## src/rtl/ocp3_nic_pkg.sv

```systemverilog
// Shared types for the OCP3 NIC power monitor: FSM encodings, fault codes, widths.
package ocp3_nic_pkg;

  localparam int unsigned STATE_W = 3;
  localparam int unsigned CODE_W  = 3;
  localparam int unsigned TIMER_W = 16;
  localparam int unsigned CNT_W   = 8;

  typedef enum logic [STATE_W-1:0] {
    ST_OFF       = 3'd0,
    ST_AUX_WAIT  = 3'd1,
    ST_AUX_ON    = 3'd2,
    ST_MAIN_WAIT = 3'd3,
    ST_MAIN_ON   = 3'd4,
    ST_FAULT     = 3'd5
  } mon_state_e;

  typedef enum logic [CODE_W-1:0] {
    FC_NONE      = 3'd0,
    FC_AUX_TMO   = 3'd1,
    FC_AUX_DROP  = 3'd2,
    FC_MAIN_TMO  = 3'd3,
    FC_MAIN_DROP = 3'd4,
    FC_SURPRISE  = 3'd5,
    FC_ORDER     = 3'd6
  } fault_code_e;

endpackage

```

## src/rtl/pg_sync_filter.sv

```systemverilog
// Pin synchronizer with an optional drop filter: rises pass straight through, a
// drop is declared only after PG_FILT_CYC consecutive low synchronized samples.
module pg_sync_filter #(
  parameter int unsigned SYNC_STAGES = 2,
  parameter int unsigned PG_FILT_CYC = 4,
  parameter logic        RST_VAL     = 1'b0
) (
  input  logic iClk,
  input  logic iRst_n,
  input  logic iPin,
  output logic oLevel,
  output logic oDrop
);

  logic [SYNC_STAGES-1:0] syncQ;

  always_ff @(posedge iClk or negedge iRst_n) begin
    if (!iRst_n) syncQ <= {SYNC_STAGES{RST_VAL}};
    else         syncQ <= {syncQ[SYNC_STAGES-2:0], iPin};
  end

  assign oLevel = syncQ[SYNC_STAGES-1];

  generate
    if (PG_FILT_CYC == 0) begin : gNoFilt
      assign oDrop = ~oLevel;
    end else begin : gFilt
      localparam int unsigned FCNT_W = $clog2(PG_FILT_CYC + 1);
      logic [FCNT_W-1:0] lowCnt;

      // Consecutive-low counter; any high sample restarts it.
      always_ff @(posedge iClk or negedge iRst_n) begin
        if (!iRst_n)                               lowCnt <= '0;
        else if (oLevel)                           lowCnt <= '0;
        else if (lowCnt != FCNT_W'(PG_FILT_CYC))   lowCnt <= lowCnt + FCNT_W'(1);
      end

      assign oDrop = (lowCnt == FCNT_W'(PG_FILT_CYC));
    end
  endgenerate

endmodule

```

## src/rtl/ocp3_nic_pwr_monitor.sv

```systemverilog
// OCP3 NIC rail fault monitor: watches sequencer enables against power-good and
// presence, latches a fault code, requests force-off and counts fault entries.
module ocp3_nic_pwr_monitor
  import ocp3_nic_pkg::*;
#(
  parameter int unsigned AUX_TMO_MS  = 50,
  parameter int unsigned MAIN_TMO_MS = 100,
  parameter int unsigned PG_FILT_CYC = 4,
  parameter int unsigned SYNC_STAGES = 2
) (
  input  logic               iClk,
  input  logic               iRst_n,
  input  logic               iTick_1ms,
  input  logic               iPRSNT_NIC_N,
  input  logic               iPWRGD_NIC_EDGE,
  input  logic               iPWRGD_NIC_PWR_GOOD,
  input  logic               iNIC_AUX_PWR_EN,
  input  logic               iNIC_MAIN_PWR_EN,
  input  logic               iFAULT_CLR,
  output logic               oNIC_FAULT,
  output logic               oFORCE_OFF,
  output logic [CODE_W-1:0]  oFAULT_CODE,
  output logic [CNT_W-1:0]   oFAULT_CNT,
  output logic [STATE_W-1:0] oDBG_MON_FSM
);

  logic auxPg, auxDrop, mainPg, mainDrop, nicAbsent, unusedPrsntLow;

  pg_sync_filter #(.SYNC_STAGES(SYNC_STAGES), .PG_FILT_CYC(PG_FILT_CYC), .RST_VAL(1'b0)) uAuxPg (
    .iClk(iClk), .iRst_n(iRst_n), .iPin(iPWRGD_NIC_EDGE), .oLevel(auxPg), .oDrop(auxDrop));

  pg_sync_filter #(.SYNC_STAGES(SYNC_STAGES), .PG_FILT_CYC(PG_FILT_CYC), .RST_VAL(1'b0)) uMainPg (
    .iClk(iClk), .iRst_n(iRst_n), .iPin(iPWRGD_NIC_PWR_GOOD), .oLevel(mainPg), .oDrop(mainDrop));

  // Presence is level-qualified only; reset value reads as absent.
  pg_sync_filter #(.SYNC_STAGES(SYNC_STAGES), .PG_FILT_CYC(0), .RST_VAL(1'b1)) uPrsnt (
    .iClk(iClk), .iRst_n(iRst_n), .iPin(iPRSNT_NIC_N), .oLevel(nicAbsent), .oDrop(unusedPrsntLow));

  mon_state_e          state, stateNext;
  fault_code_e         faultCode, codeNext;
  logic [TIMER_W-1:0]  timer;
  logic [CNT_W-1:0]    faultCnt;
  logic                faultQ;
  logic                orderErr, inWait, timeout;

  assign orderErr = iNIC_MAIN_PWR_EN & ~iNIC_AUX_PWR_EN;
  assign inWait   = (state == ST_AUX_WAIT) || (state == ST_MAIN_WAIT);
  assign timeout  = ((state == ST_AUX_WAIT)  && (timer >= TIMER_W'(AUX_TMO_MS))) ||
                    ((state == ST_MAIN_WAIT) && (timer >= TIMER_W'(MAIN_TMO_MS)));

  always_ff @(posedge iClk or negedge iRst_n) begin
    if (!iRst_n) state <= ST_OFF;
    else         state <= stateNext;
  end

  // Priority: presence > order > enable deassert > drop > timeout > progress.
  always_comb begin
    stateNext = state;
    codeNext  = faultCode;
    case (state)
      ST_OFF: begin
        if (orderErr) begin
          stateNext = ST_FAULT;
          codeNext  = FC_ORDER;
        end else if (iNIC_AUX_PWR_EN) begin
          stateNext = ST_AUX_WAIT;
        end
      end
      ST_AUX_WAIT, ST_AUX_ON, ST_MAIN_WAIT, ST_MAIN_ON: begin
        if (nicAbsent) begin
          stateNext = ST_FAULT;
          codeNext  = FC_SURPRISE;
        end else if (orderErr) begin
          stateNext = ST_FAULT;
          codeNext  = FC_ORDER;
        end else if (!iNIC_AUX_PWR_EN) begin
          stateNext = ST_OFF;
        end else begin
          case (state)
            ST_AUX_WAIT: begin
              if (timeout) begin
                stateNext = ST_FAULT;
                codeNext  = FC_AUX_TMO;
              end else if (auxPg) begin
                stateNext = ST_AUX_ON;
              end
            end
            ST_AUX_ON: begin
              if (auxDrop) begin
                stateNext = ST_FAULT;
                codeNext  = FC_AUX_DROP;
              end else if (iNIC_MAIN_PWR_EN) begin
                stateNext = ST_MAIN_WAIT;
              end
            end
            ST_MAIN_WAIT: begin
              if (!iNIC_MAIN_PWR_EN) begin
                stateNext = ST_AUX_ON;
              end else if (auxDrop) begin
                stateNext = ST_FAULT;
                codeNext  = FC_AUX_DROP;
              end else if (timeout) begin
                stateNext = ST_FAULT;
                codeNext  = FC_MAIN_TMO;
              end else if (mainPg) begin
                stateNext = ST_MAIN_ON;
              end
            end
            ST_MAIN_ON: begin
              if (!iNIC_MAIN_PWR_EN) begin
                stateNext = ST_AUX_ON;
              end else if (auxDrop) begin
                stateNext = ST_FAULT;
                codeNext  = FC_AUX_DROP;
              end else if (mainDrop) begin
                stateNext = ST_FAULT;
                codeNext  = FC_MAIN_DROP;
              end
            end
            default: ;
          endcase
        end
      end
      ST_FAULT: begin
        if (iFAULT_CLR && !iNIC_AUX_PWR_EN && !iNIC_MAIN_PWR_EN) begin
          stateNext = ST_OFF;
          codeNext  = FC_NONE;
        end
      end
      default: begin
        stateNext = ST_OFF;
        codeNext  = FC_NONE;
      end
    endcase
  end

  // Timer, fault record and registered flags, all aligned with the state register.
  always_ff @(posedge iClk or negedge iRst_n) begin
    if (!iRst_n) begin
      timer     <= '0;
      faultCode <= FC_NONE;
      faultCnt  <= '0;
      faultQ    <= 1'b0;
    end else begin
      if (stateNext != state)                          timer <= '0;
      else if (iTick_1ms && inWait && (timer != '1))   timer <= timer + TIMER_W'(1);
      faultCode <= codeNext;
      if ((stateNext == ST_FAULT) && (state != ST_FAULT) && (faultCnt != '1))
        faultCnt <= faultCnt + CNT_W'(1);
      faultQ <= (stateNext == ST_FAULT);
    end
  end

  assign oNIC_FAULT   = faultQ;
  assign oFORCE_OFF   = faultQ;
  assign oFAULT_CODE  = faultCode;
  assign oFAULT_CNT   = faultCnt;
  assign oDBG_MON_FSM = state;

endmodule
```

## config.mk

```make
export PLATFORM = ihp-sg13g2
export DESIGN_NAME = ocp3_nic_pwr_monitor
export DESIGN_NICKNAME = d
export VERILOG_FILES = /design/src/rtl/ocp3_nic_pkg.sv /design/src/rtl/pg_sync_filter.sv /design/src/rtl/ocp3_nic_pwr_monitor.sv
export SDC_FILE = /design/constraint.sdc
export NUM_CORES = 1
export LEC_CHECK = 0
export BUFFER_PORTS_ARGS = -buffer_cell sg13g2_buf_2
export CORE_ASPECT_RATIO = 1.75
export CORE_MARGIN = 18
export CORE_UTILIZATION = 55
export DETAILED_ROUTE_END_ITERATION = 8
export HOLD_SLACK_MARGIN = 0.12
export PLACE_DENSITY_LB_ADDON = 0.2
export SYNTH_ARGS = -nofsm -noshare
export SYNTH_HDL_FRONTEND = slang
export SYNTH_SLANG_ARGS = --single-unit
```

## constraint.sdc

```tcl
create_clock -name iClk -period 2.05 [get_ports iClk]
set_clock_uncertainty 0.1 [all_clocks]
set_input_delay 0.1025 -clock iClk [delete_from_list [all_inputs] [get_ports iClk]]
set_output_delay 0.1025 -clock iClk [all_outputs]
set_load 0.02 [all_outputs]
```

# After elaboration in Yosys (flattened, before gate mapping)

Cells that the tools add are included.

Bits in registers: 43
Logic and storage cells: 100

Add/sub/neg operators: 4
Order comparisons: 2
Equal/unequal tests: 24
Muxes and demuxes: 40
Bitwise operators: 2
Reductions and logical operators: 18

Operators by type and width:

| kind                                                                | count |
|---|---|
| 2-to-1 mux 3 bit                                                    | 34 |
| 2-to-1 mux 16 bit                                                   | 2 |
| one-hot mux 3 bit (4 select lines)                                  | 2 |
| inequality test 5 x 4 -> 1 bit (second input constant)              | 4 |
| one-hot mux 3 bit (3 select lines)                                  | 2 |
| adder 16 x 1 -> 16 bit (second input constant)                      | 1 |
| greater-or-equal comparator 16 x 6 -> 1 bit (second input constant) | 1 |
| greater-or-equal comparator 16 x 7 -> 1 bit (second input constant) | 1 |
| inequality test 16 bit (second input constant)                      | 1 |
| == test 3 bit (second input constant)                               | 5 |
| inequality test 6 x 5 -> 1 bit (second input constant)              | 2 |
| AND reduction 10 bit                                                | 1 |
| inequality test 3 bit (second input constant)                       | 3 |
| adder 8 x 1 -> 8 bit (second input constant)                        | 1 |
| logical AND 1 bit                                                   | 8 |
| inequality test 8 bit (second input constant)                       | 1 |
| inequality test 7 x 6 -> 1 bit (second input constant)              | 1 |
| adder 3 x 1 -> 3 bit (second input constant)                        | 2 |
| == test 3 x 2 -> 1 bit (second input constant)                      | 2 |
| nonzero test 2 bit                                                  | 3 |
| inequality test 2 bit (second input constant)                       | 2 |
| inequality test 4 x 3 -> 1 bit (second input constant)              | 1 |
| OR reduction 4 bit                                                  | 1 |
| == test 3 x 1 -> 1 bit (second input constant)                      | 1 |
| other kinds (6)                                                     | 8 |

# Depth between registers and ports, before layout

Gate-level depths: netlist (run 1).

Depth after elaboration: 14
Mapped depth: 10

# Hierarchy

Synthesis (run 1) repeated with hierarchy kept, for this count alone.

Cells, all modules: 305
Area total of the unflattened synthesis: 4,808.0 µm²

By module, submodules not included:

| module                       | times used | cells each | area an instance (µm²) |
|---|---|---|---|
| ocp3_nic_pwr_monitor         | 1          | 273        | 4,009.7 |
| pg_sync_filter at uAuxPg ... | 2          | 14         | 342.9 |
| pg_sync_filter at uPrsnt     | 1          | 4          | 112.5 |

# Least setup slack after synthesis (run 1)

OpenSTA, ideal clock, no wires.

Path kind: register to register
Start: register state[2] (netlist: oDBG_MON_FSM[2])
End: register timer[14]
Arrival time: 1.430 ns
Required time: 1.821 ns
Path slack: 0.390 ns
Cell stages (with the launch flop): 9
Path buffers: 1
Clock period less this slack: 1.660 ns
Cells stage by stage: dfrbpq_1 -> buf_8 -> nand2b_1 -> nor3_2 -> nand4_1 -> nor4_1 -> and2_1 -> mux2_1 -> nor3_1

Word-level cells in the longest chain between the ends: 13
Elaborated cells on any way between the ends: 35
Classes of those cells: 6 x eq/ne; 20 x mux; 9 x reduce/logical

Ends and longest elaborated chain:

| item                                                                    | RTL line                                               | RTL |
|---|---|---|
| from (decl)                                                             | ocp3_nic_pwr_monitor.sv:39                             | `mon_state_e state, stateNext;` |
| from (signal assigned)                                                  | ocp3_nic_pwr_monitor.sv:53                             | `else state <= stateNext;` |
| == test 3 x 1 -> 1 bit / == test 3 x 2 -> 1 bit (equally long branches) | n/a                                                    |  |
| logical AND 1 bit (on tied branches)                                    | ocp3_nic_pwr_monitor.sv:48, ocp3_nic_pwr_monitor.sv:49 |  |
| logical OR 1 bit                                                        | ocp3_nic_pwr_monitor.sv:48                             | `assign timeout = ((state == ST_AUX_WAIT) && (timer >= TIMER_W'(AUX_TMO_MS))) \|\|` |
| 2-to-1 mux 3 bit                                                        | ocp3_nic_pwr_monitor.sv:102                            | `end else if (timeout) begin` |
| 2-to-1 mux 3 bit                                                        | ocp3_nic_pwr_monitor.sv:99                             | `end else if (auxDrop) begin` |
| 2-to-1 mux 3 bit                                                        | ocp3_nic_pwr_monitor.sv:97                             | `if (!iNIC_MAIN_PWR_EN) begin` |
| one-hot mux 3 bit (4 select lines)                                      | ocp3_nic_pwr_monitor.sv:79                             | `case (state)` |
| 2-to-1 mux 3 bit                                                        | ocp3_nic_pwr_monitor.sv:76                             | `end else if (!iNIC_AUX_PWR_EN) begin` |
| 2-to-1 mux 3 bit                                                        | ocp3_nic_pwr_monitor.sv:73                             | `end else if (orderErr) begin` |
| 2-to-1 mux 3 bit                                                        | ocp3_nic_pwr_monitor.sv:70                             | `if (nicAbsent) begin` |
| one-hot mux 3 bit (3 select lines)                                      | ocp3_nic_pwr_monitor.sv:60                             | `case (state)` |
| inequality test 3 bit                                                   | ocp3_nic_pwr_monitor.sv:145                            | `if (stateNext != state) timer <= '0;` |
| 2-to-1 mux 16 bit / nonzero test 2 bit (equally long branches)          | n/a                                                    |  |
| to (signal assigned)                                                    | ocp3_nic_pwr_monitor.sv:146                            | `else if (iTick_1ms && inWait && (timer != '1)) timer <= timer + TIMER_W'(1);` |
| to (decl)                                                               | ocp3_nic_pwr_monitor.sv:41                             | `logic [TIMER_W-1:0] timer;` |

Several ways; a longest one is shown, not always the timed one.
A chain may end at the register's enable or synchronous reset.

# Worst setup path after layout (run 1)

Start: register timer[8]
End: register timer[6]

Word-level cells in the longest chain between the ends: 13
Elaborated cells on any way between the ends: 19
Classes of those cells: 2 x order compare; 2 x eq/ne; 10 x mux; 5 x reduce/logical

Ends and longest elaborated chain:

| item                                                                                                              | RTL line |
|---|---|
| greater-or-equal comparator 16 x 6 -> 1 bit / greater-or-equal comparator 16 x 7 -> 1 bit (equally long branches) | ocp3_nic_pwr_monitor.sv:48, ocp3_nic_pwr_monitor.sv:49 |
| logical AND 1 bit (on tied branches)                                                                              | ocp3_nic_pwr_monitor.sv:48, ocp3_nic_pwr_monitor.sv:49 |
| logical OR 1 bit                                                                                                  | ocp3_nic_pwr_monitor.sv:48 |
| 2-to-1 mux 3 bit                                                                                                  | ocp3_nic_pwr_monitor.sv:102 |
| 2-to-1 mux 3 bit                                                                                                  | ocp3_nic_pwr_monitor.sv:99 |
| 2-to-1 mux 3 bit                                                                                                  | ocp3_nic_pwr_monitor.sv:97 |
| one-hot mux 3 bit (4 select lines)                                                                                | ocp3_nic_pwr_monitor.sv:79 |
| 2-to-1 mux 3 bit                                                                                                  | ocp3_nic_pwr_monitor.sv:76 |
| 2-to-1 mux 3 bit                                                                                                  | ocp3_nic_pwr_monitor.sv:73 |
| 2-to-1 mux 3 bit                                                                                                  | ocp3_nic_pwr_monitor.sv:70 |
| one-hot mux 3 bit (3 select lines)                                                                                | ocp3_nic_pwr_monitor.sv:60 |
| inequality test 3 bit                                                                                             | ocp3_nic_pwr_monitor.sv:145 |
| 2-to-1 mux 16 bit / nonzero test 2 bit (equally long branches)                                                    | n/a |

Several ways; a longest one is shown, not always the timed one.

==> results of run 1 <==
-- kinds of logic (layout without fill, tap and decap cells) --
logic type,count (synthesis),in the layout,share of synthesized area
AND/OR/NAND/NOR,147,147,0.3025
AO/OA/AOI/OAI,50,50,0.1114
flip-flops,43,43,0.4385
buffers and inverters,27,97,0.06080
XOR/XNOR,20,20,0.06043
multiplexers,7,7,0.02644
-- cell usage in the layout, fill, tap and decap left out, types with 5 or more instances in the layout --
master,synthesis,layout
buf_4,0,11
nor2b_1,5,5
xnor2_1,10,10
nand2_1,20,20
nand3_1,19,19
buf_1,2,30
nor2_1,23,23
o21ai_1,16,16
buf_2,4,30
a22oi_1,7,7
inv_1,14,19
nor4_1,5,5
nor3_1,11,11
nand2b_1,10,10
a21oi_1,14,14
a221oi_1,11,11
xor2_1,10,10
or2_1,6,6
nand4_1,9,9
dlygate4sd3_1,0,7
mux2_1,7,7
nor3_2,11,11
dfrbpq_1,43,43
and2_1,8,8
-- stage by stage --
stage | area, sq um | instances | utilization | hold slack, ps | worst slack (ps)
after floorplan | 4805 | 294 | - | 34.73 | 390.5
after global placement | 5051 | 336 | 0.5959 | 84.84 | 143.5
after detailed placement | 5051 | 336 | 0.5959 | 84.22 | 92.16
after CTS | 5323 | 357 | 0.6280 | 120.1 | 71.10
after global routing | 5380 | 364 | 0.6346 | 126.0 | 16.48
final | 5380 | 364 | 0.6346 | 123.0 | 156.7
-- critical path: cells and delay by family (launching register included) --
family / cells / cell delay [ps]
simple gates: 6 / 930
buf+inv: 2 / 360
flops: 1 / 220
compound gates: 1 / 170
-- layer usage --
layer / vias to the layer above / GRT usage / part of all wire
Metal5: - / 0 / 0
Metal4: 0 / 0.007373 / 0.081
Metal3: 98 / 0.09346 / 0.34
Metal2: 1030 / 0.2135 / 0.57
Metal1: 1218 / - / -
-- flip-flops by register name, summed over array words and instances, names as in the netlist --
signal	cells
oDBG_MON_FSM	3
oFAULT_CNT	8
oFAULT_CODE	3
oFORCE_OFF	1
timer	16
uAuxPg.gFilt.lowCnt	3
uAuxPg.syncQ	2
uMainPg.gFilt.lowCnt	3
uMainPg.syncQ	2
uPrsnt.syncQ	2
-- path summary, 6_finish.rpt --
kind                                   from                       to  slack [ps]  depth (start not counted)
setup / recovery                   timer[8]                 timer[6]         160                          9
hold / removal             uMainPg.syncQ[0]         uMainPg.syncQ[1]         120                          0
setup reg to reg                   timer[8]                 timer[6]         160                          9
hold reg to reg            uMainPg.syncQ[0]         uMainPg.syncQ[1]         120                          0
max in group asynchronous            iRst_n  uMainPg.gFilt.lowCnt[2]         900                          5
min in group asynchronous            iRst_n            oFAULT_CNT[0]         350                          2
-- report_power, final --
part,internal [uW],switching [uW]
clock network,169,190
logic,460,683
registers,1320,81.9
-- cell type report --
| type | count | area (sq um) |
|---|---|---|
| inverter | 14 | 76.20 |
| clock inverter | 5 | 27.22 |
| clock buffer | 9 | 130.6 |
| multi-input combinational | 224 | 2406 |
| sequential | 43 | 2107 |
| fill | 448 | 3097 |
| timing repair buffer | 69 | 633.2 |
-- what timing repair did --
item,4_1_cts,5_1_grt
hold buffers,7,0
gates resized for setup,0,1
setup buffers,0,7
endpoints found under the hold margin,8,0
endpoints found under the setup margin,0,21
==> impl_metrics.csv, run 1 <==
group,metric,value,unit
synth,synth_ff_type,"dfrbpq_1",
clock_network,clkTransAtPathRegs,50,ps
sta,slew_viol_final,0,
clock_network,clock-sinks,43,
finish,layout-drive-gt1-share,0.1758,
global_route,grt_pass1_vias,2314,
global_route,grt_usage,0.07552,
worst_setup_path,cpPeakStageDelay,230,ps
global_route,grt_pass1_wl,14.18,mm
drt,wl_metal2,4.975,mm
worst_setup_path,criticalPathCategory,"register to register",
sta,period_minus_slack,1893,ps
pwr,ir_worst_vdd,5.376,mV
clock_network,cts_tree,"built",
finish,area_growth,11.97,%
synth,synthDistinctLibCells,36,
drt,drt-pass1-iter-count,4,
drt,drt-total-wl,8.665,mm
clock_network,insertion_delay,230,ps
synth,yosysMostFrequentCell,"dfrbpq_1",
sta,grt_setup_unrepaired,"no",
synth,syn_area_per_cell,16.34,sq um
placed_design,dp_hpwl,6.789,mm
sta,fmax,0.5282,GHz
placed_design,gp_congestion,0.5210,
synth,post-synth-top-area-fraction,0.4385,
pwr,p_total,2908,uW
drt,drt_iter0_drc,238,
synth,ys_ff_latch,43,
sta,drv_fanout,0,
die,die_h,159.6,microns
worst_setup_path,slowest_stage,"or4_1",
drt,ant_nets,0,
sta,worst_pin_slew,338.5,ps
die,die_area,17030,sq um
die,start_util,0.5668,
synth,syn-cell-area,4805,sq um
pwr,leakage,0.2203,uW
drt,metal3RoutedLength,2.988,mm
die,die_w,106.7,microns
global_route,antenna_found_initial,0,
clock_network,cts_max_level,3,
clock_network,cts_root_buf,"buf_4",
global_route,overflow,0,
die,core_region_area,8477,sq um
die,ios,25,
synth,syn-num-nets,303,
global_route,grt_start_max_net_pins,9,
sta,fin_crit_sh,0.9235,
drt,remaining_drc_errors,0,
worst_setup_path,critPathArrivalTime,1890,ps
synth,synth-seq-area-share,0.4385,
sta,setup-tns-final,0,ps
die,n_tap_cell,0,
worst_setup_path,critPathRequiredTime,2050,ps
run,maxCapViolCount,0,
worst_setup_path,startpoint_type,"register",
die,rows,32,
drt,dr_total_vias,2346,
clock_network,clock_path_buffers,2,
worst_setup_path,critPathMaxFanout,7,
synth,synth_top_area_cell,"dfrbpq_1",
hold_path,hold_class,"register to register",
finish,n_antenna_cell,0,
synth,synthCells,294,
drt,viasPerCell,6.445,
placed_design,port_buffers,24,
drt,routed_wire_length_per_instance,23.80,microns
run_status,outcome,"complete, no violations",
worst_setup_path,crit_top_cell,"buf_1",
synth,yosysWarnings,1,
worst_setup_path,crit_chain,"or4_1 -> nor4_2 -> buf_1 -> nand4_1 -> a221oi_1 -> nand3b_1 -> nand2_2 -> buf_1 -> nor3_2",
pwr,pwr_density_cell,540.5,nW/um^2
sta,setup_viol,0,
sta,finalHoldViolCount,0,
sta,relSlewSlack,0.8650,
clock_network,cts_buffers,9,
finish,finalNetCount,370,
synth,synthTopCellsByCount,"43 x dfrbpq_1, 23 x nor2_1, 20 x nand2_1",
synth,synthTopCellsByArea,"dfrbpq_1 44%, nor3_2 3.7%, nand3_1 3.6%",
drt,routed-wl-metal4,701,microns
worst_setup_path,endpoint_kind,"register",
Power figures use the tool's default switching activity.
==> inputs of run 2 (changes only) <==
- ABC_AREA: not set -> 1
==> run 2 against run 1 <==
Net effect: global-route usage down 0.63 points; design area down 9.7%; synthesized area down 12%; fmax up 1.7%; largest power group unchanged.
==> impl_metrics.csv, run 2 <==
group,metric,value,unit
clock_network,cts_max_level,3,
synth,yosysWarnings,1,
pwr,p_int,1782,uW
die,die_area,15600,sq um
global_route,grt_pass1_wl,11.90,mm
synth,syn-num-nets,295,
clock_network,cts_buffers,9,
synth,syn-cell-area,4248,sq um
pwr,combPwrFrac,0.334,
sta,grt_setup_unrepaired,"no",
die,ios,25,
drt,dr_total_vias,1968,
clock_network,cts_tree,"built",
synth,synthDistinctLibCells,28,
worst_setup_path,critPathRequiredTime,2060,ps
sta,setup_viol,0,
drt,remaining_drc_errors,0,
pwr,pwr_density_cell,539.3,nW/um^2
synth,synthTopCellsByCount,"55 x nand2_1, 43 x dfrbpq_1, 33 x nor2_1",
worst_setup_path,startpoint_type,"register",
pwr,p_sw_frac,0.3195,
finish,largest_reg_flops,16,
hold_path,min_path_cells,1,
run_status,outcome,"complete, no violations",
sta,drv_fanout,0,
placed_design,port_buffers,24,
clock_network,cts_root_buf,"buf_4",
clock_network,insertion_delay,230,ps
pwr,p_total,2619,uW
synth,synthTopCellsByArea,"dfrbpq_1 50%, nand2_1 9.4%, nor2_1 5.6%",
worst_setup_path,endpoint_kind,"register",
clock_network,clock_path_buffers,2,
placed_design,gp_congestion,0.5581,
finish,layout.cells.most_common_list,"55 x nand2_1, 43 x dfrbpq_1, 34 x inv_1, 33 x nor2_1, 27 x buf_2",
finish,layout-drive-gt1-share,0.2087,
sta,fin_crit_sh,0.9077,
drt,viasPerCell,5.704,
hold_path,holdCritStartpoint,"uAuxPg.gFilt.lowCnt[0]",
worst_setup_path,criticalPathCategory,"register to register",
worst_setup_path,r2r_end,"timer[5]",
global_route,grt_start_max_net_pins,9,
synth,post-synth-top-area-fraction,0.4959,
sta,worst_pin_slew,284.2,ps
synth,synth_ff_type,"dfrbpq_1",
worst_setup_path,ff2ff_setup_slack,190,ps
worst_setup_path,crit-reg2reg-launch,"timer[9]",
pwr,netSwitchingPower,836.5,uW
pwr,p_seq_frac,0.528,
worst_setup_path,critPathArrivalTime,1870,ps
finish,final_common_cell,"nand2_1",
clock_network,clock-sinks,43,
drt,drt-total-wl,7.198,mm
drt,ant_nets,0,
hold_path,min_to,"uAuxPg.gFilt.lowCnt[0]",
clock_network,cts_setup_buffers,0,
sta,finalHoldViolCount,0,
pwr,leakage,0.1817,uW
pwr,ir_worst_vdd,5.805,mV
die,rows,30,
sta,holdWs,180.8,ps
finish,finalNetCount,351,
drt,drt_iter0_drc,74,
die,die_w,102.4,microns
finish,top_register,"timer",
synth,yosysMostFrequentCell,"nand2_1",
die,start_util,0.5696,
placed_design,dp_hpwl,5.596,mm
run,maxCapViolCount,0,
synth,syn_area_per_cell,14.85,sq um
finish,n_antenna_cell,0,
worst_setup_path,r2r_cells,12,
die,die_h,152.3,microns
synth,synth-seq-area-share,0.4959,
sta,period_minus_slack,1861,ps
sta,relSlewSlack,0.8867,
die,n_tap_cell,0,
drt,routed_wire_length_per_instance,20.86,microns
finish,area_growth,14.31,%
pwr,power.share.clock,0.138,
global_route,antenna_found_initial,0,
sta,fmax,0.5374,GHz
worst_setup_path,critPathMaxFanout,7,
clock_network,clkTransAtPathRegs,50,ps
synth,ys_ff_latch,43,
sta,setup-tns-final,0,ps
drt,drt-pass1-iter-count,4,
global_route,grt_pass1_vias,1994,
synth,synthCells,286,
global_route,grt_usage,0.06920,
hold_path,hold_class,"register to register",
die,core_region_area,7457,sq um
global_route,overflow,0,
sta,slew_viol_final,0,
synth,synth_top_area_cell,"dfrbpq_1",
==> run 2: worst max-delay path by stage <==
stage                    start   endpoint  slack, ps
2_1_floorplan  oDBG_MON_FSM[0]   timer[0]        410
3_3_place_gp   oDBG_MON_FSM[1]  timer[12]        190
3_5_place_dp          timer[9]  timer[10]        200
4_1_cts               timer[9]  timer[10]        170
5_1_grt               timer[9]   timer[5]        0.4
6_report              timer[9]   timer[5]        190
==> run 2: power groups by stage <==
stage	Combinational (uW)	Sequential [uW]	Clock, uW
2_1_floorplan	577	1440	0
3_3_place_gp	854	1390	0
3_5_place_dp	857	1400	0
4_1_cts	873	1380	369
5_1_grt	978	1390	401
6_report	875	1380	361
==> run 2: layout make-up <==
| cell class | instances | area (sq um) |
|---|---|---|
| clock buffer | 9 | 130.6 |
| clock inverter | 5 | 27.22 |
| fill | 408 | 2602 |
| inverter | 33 | 190.5 |
| multi-input combinational | 208 | 1920 |
| sequential | 43 | 2107 |
| timing repair buffer | 47 | 480.8 |
==> run 2: critical path, stage by stage (launching register included) <==
cell and delay, ps:
dfrbpq_1 220, nor3_2 140, nor2b_2 160, nand2_2 60, nand2_2 60, nand4_1 140
o21ai_1 160, nand3_1 140, xnor2_1 140, nor3_2 110, nand2_2 80, buf_1 170
nor2b_1 70
==> run 2: per-stage QoR <==
stage / worst slack (ps) / util / area (sq um) / cells
floorplan: 408.5 / - / 4248 / 286
global placement: 192.5 / 0.6078 / 4532 / 321
finish: 189.2 / 0.6511 / 4855 / 345
global route: 0.4154 / 0.6511 / 4855 / 345
CTS: 173.3 / 0.6509 / 4854 / 345
detailed placement: 195.5 / 0.6078 / 4532 / 321
==> run 2: repair_timing <==
| action | in CTS | in global routing |
|---|---|---|
| endpoints found under the setup margin | 0 | 4 |
| endpoints found under the hold margin | 12 | 0 |
| gates resized for setup | 0 | 1 |
| hold buffers | 10 | 0 |
==> run 2: kinds of logic after synthesis <==
kind of cell	share of synthesized area
flops	0.4959
buf+inv	0.05211
simple gates	0.3473
compound gates	0.06364
xor+xnor	0.04101
==> run 2: routing by layer <==
metal,GRT usage,up-vias,wire length (microns)
Metal1,-,1069,-
Metal2,0.2058,845,4344
Metal3,0.08289,52,2485
Metal4,0.005562,2,364
Metal5,0,-,2
==> inputs of run 3 (changes only) <==
- CORE_UTILIZATION: 55 -> 40
- RECOVER_POWER: not set -> 25
==> run 3 against run 2 <==
Net effect: wire length is 3.6% higher; clock power is 2% higher; via count hardly changed; first-iteration DRC count is 100% higher; combinational power is 1% lower; design area is 0.78% lower; count of clock-buffer cells in the layout stayed put; hold slack worse by 45 ps; critical path depth is 2 higher.
==> impl_metrics.csv, run 3 (synthesized netlist as in run 2, its figures left out) <==
group,metric,value,unit
hold_path,min_path_cells,5,
pwr,power.share.clock,0.141,
finish,finalNetCount,350,
sta,drv_fanout,0,
clock_network,cts_max_level,3,
worst_setup_path,critPathRequiredTime,2060,ps
placed_design,port_buffers,24,
sta,setup_viol,0,
finish,top_register,"timer",
die,die_w,113.9,microns
clock_network,insertion_delay,230,ps
die,die_h,172.3,microns
pwr,leakage,0.3525,uW
sta,worst_pin_slew,278.8,ps
global_route,grt_usage,0.05718,
die,n_tap_cell,0,
clock_network,clkTransAtPathRegs,50,ps
drt,routed_wire_length_per_instance,21.68,microns
sta,fin_ws,214.5,ps
sta,finalHoldViolCount,0,
drt,drt-pass1-iter-count,4,
hold_path,hold_class,"primary input to register",
pwr,combPwrFrac,0.329,
drt,ant_nets,0,
clock_network,cts_root_buf,"buf_4",
pwr,netSwitchingPower,846.3,uW
global_route,antenna_found_initial,0,
finish,final_common_cell,"nand2_1",
sta,relSlewSlack,0.8888,
clock_network,clock-sinks,43,
finish,fill_cells,643,
finish,layout-drive-gt1-share,0.1890,
drt,drt_iter0_drc,149,
worst_setup_path,critPathMaxFanout,8,
finish,largest_reg_flops,16,
clock_network,cts_tree,"built",
run_status,outcome,"complete, no violations",
pwr,pwr_density_cell,543.9,nW/um^2
sta,grt_setup_unrepaired,"no",
finish,layout.cells.most_common_list,"55 x nand2_1, 42 x dfrbpq_1, 34 x inv_1, 33 x nor2_1",
pwr,ir_worst_vdd,6.558,mV
finish,n_antenna_cell,0,
die,ios,25,
sta,fmax,0.5448,GHz
placed_design,gp_congestion,0.4664,
clock_network,clock_path_buffers,2,
placed_design,dp_hpwl,5.797,mm
sta,fin_crit_sh,0.8954,
global_route,grt_pass1_wl,12.30,mm
drt,routed-wl-metal4,232,microns
worst_setup_path,endpoint_kind,"register",
drt,dr_total_vias,1969,
drt,wl_metal2,4.617,mm
pwr,p_int,1773,uW
clock_network,cts_buffers,9,
drt,drt-total-wl,7.459,mm
sta,setup-tns-final,0,ps
sta,period_minus_slack,1835,ps
finish,postLayoutCoreUtil,0.4712,
sta,slew_viol_final,0,
worst_setup_path,startpoint_type,"register",
worst_setup_path,critPathArrivalTime,1840,ps
die,rows,35,
placed_design,post-place-ws,153.5,ps
global_route,grt_pass1_vias,2005,
global_route,grt_start_max_net_pins,9,
worst_setup_path,r2r_cells,14,
drt,metal3RoutedLength,2.609,mm
finish,area_growth,13.41,%
global_route,overflow,0,
drt,remaining_drc_errors,0,
pwr,p_sw_frac,0.3230,
run,maxCapViolCount,0,
pwr,p_seq_frac,0.530,
drt,viasPerCell,5.724,
die,start_util,0.4154,
die,die_area,19630,sq um
die,core_region_area,10220,sq um
worst_setup_path,criticalPathCategory,"register to register",
[run 3: metrics by stage]
step / power (uW) / instance area, sq um / hold WS (ps) / instances
6_report: 2620 / 4817 / 135.9 / 344
5_1_grt: 2779 / 4817 / 138.8 / 344
4_1_cts: 2645 / 4828 / 125.8 / 344
3_5_place_dp: 2268 / 4540 / 84.22 / 322
3_3_place_gp: 2271 / 4540 / 84.33 / 322
2_1_floorplan: 2018 / 4248 / 34.73 / 286
[run 3: critical path, cell delays in order (launching register included)]
cell,delay (ps)
dfrbpq_2,250
inv_4,50
nor2_1,60
inv_1,80
nor2_2,120
nand3_1,140
nor2_1,80
nor3_1,50
o21ai_1,80
nand3_1,150
xnor2_1,130
nor3_2,110
nand2_2,110
buf_2,160
nor2_1,60
[run 3: layout make-up]
cell class	count	area (sq um)	area share
clock inverters	5	27.22	0.005650
flip-flops and latches	43	2108	0.4377
multi-input cells	208	1920	0.3985
repair buffers	46	440.9	0.09153
clock buffers	9	130.6	0.02712
inverters	33	190.5	0.03955
[run 3: power by group through the flow]
stage	Clock (uW)	Combinational [uW]	Sequential, uW
2_1_floorplan	0	577	1440
6_report	368	862	1390
3_3_place_gp	0	872	1400
5_1_grt	413	963	1400
3_5_place_dp	0	863	1400
4_1_cts	380	875	1390
[run 3: final timing paths]
kind,endpoint,startpoint,slack [ps]
worst max-delay path,timer[11],oDBG_MON_FSM[0],210
worst min-delay path,timer[0],iTick_1ms,140
worst max register to register,timer[11],oDBG_MON_FSM[0],210
worst min register to register,uAuxPg.gFilt.lowCnt[0],uAuxPg.gFilt.lowCnt[0],180
max in group asynchronous,oFAULT_CODE[2],iRst_n,840
min in group asynchronous,uMainPg.gFilt.lowCnt[0],iRst_n,470
[run 3: per-layer routing]
layer | vias up | part of all wire | global-route usage
Metal4 | 0 | 0.031 | 0
Metal2 | 864 | 0.62 | 0.1712
Metal3 | 36 | 0.35 | 0.06909
Metal1 | 1069 | - | -
Metal5 | - | 0 | 0
[run 3: repair_timing]
action	4_1_cts	5_1_grt
endpoints found under the setup margin	0	13
setup buffers	0	0
resized for setup	0	1
hold buffers	8	0
hold endpoints to repair	13	0
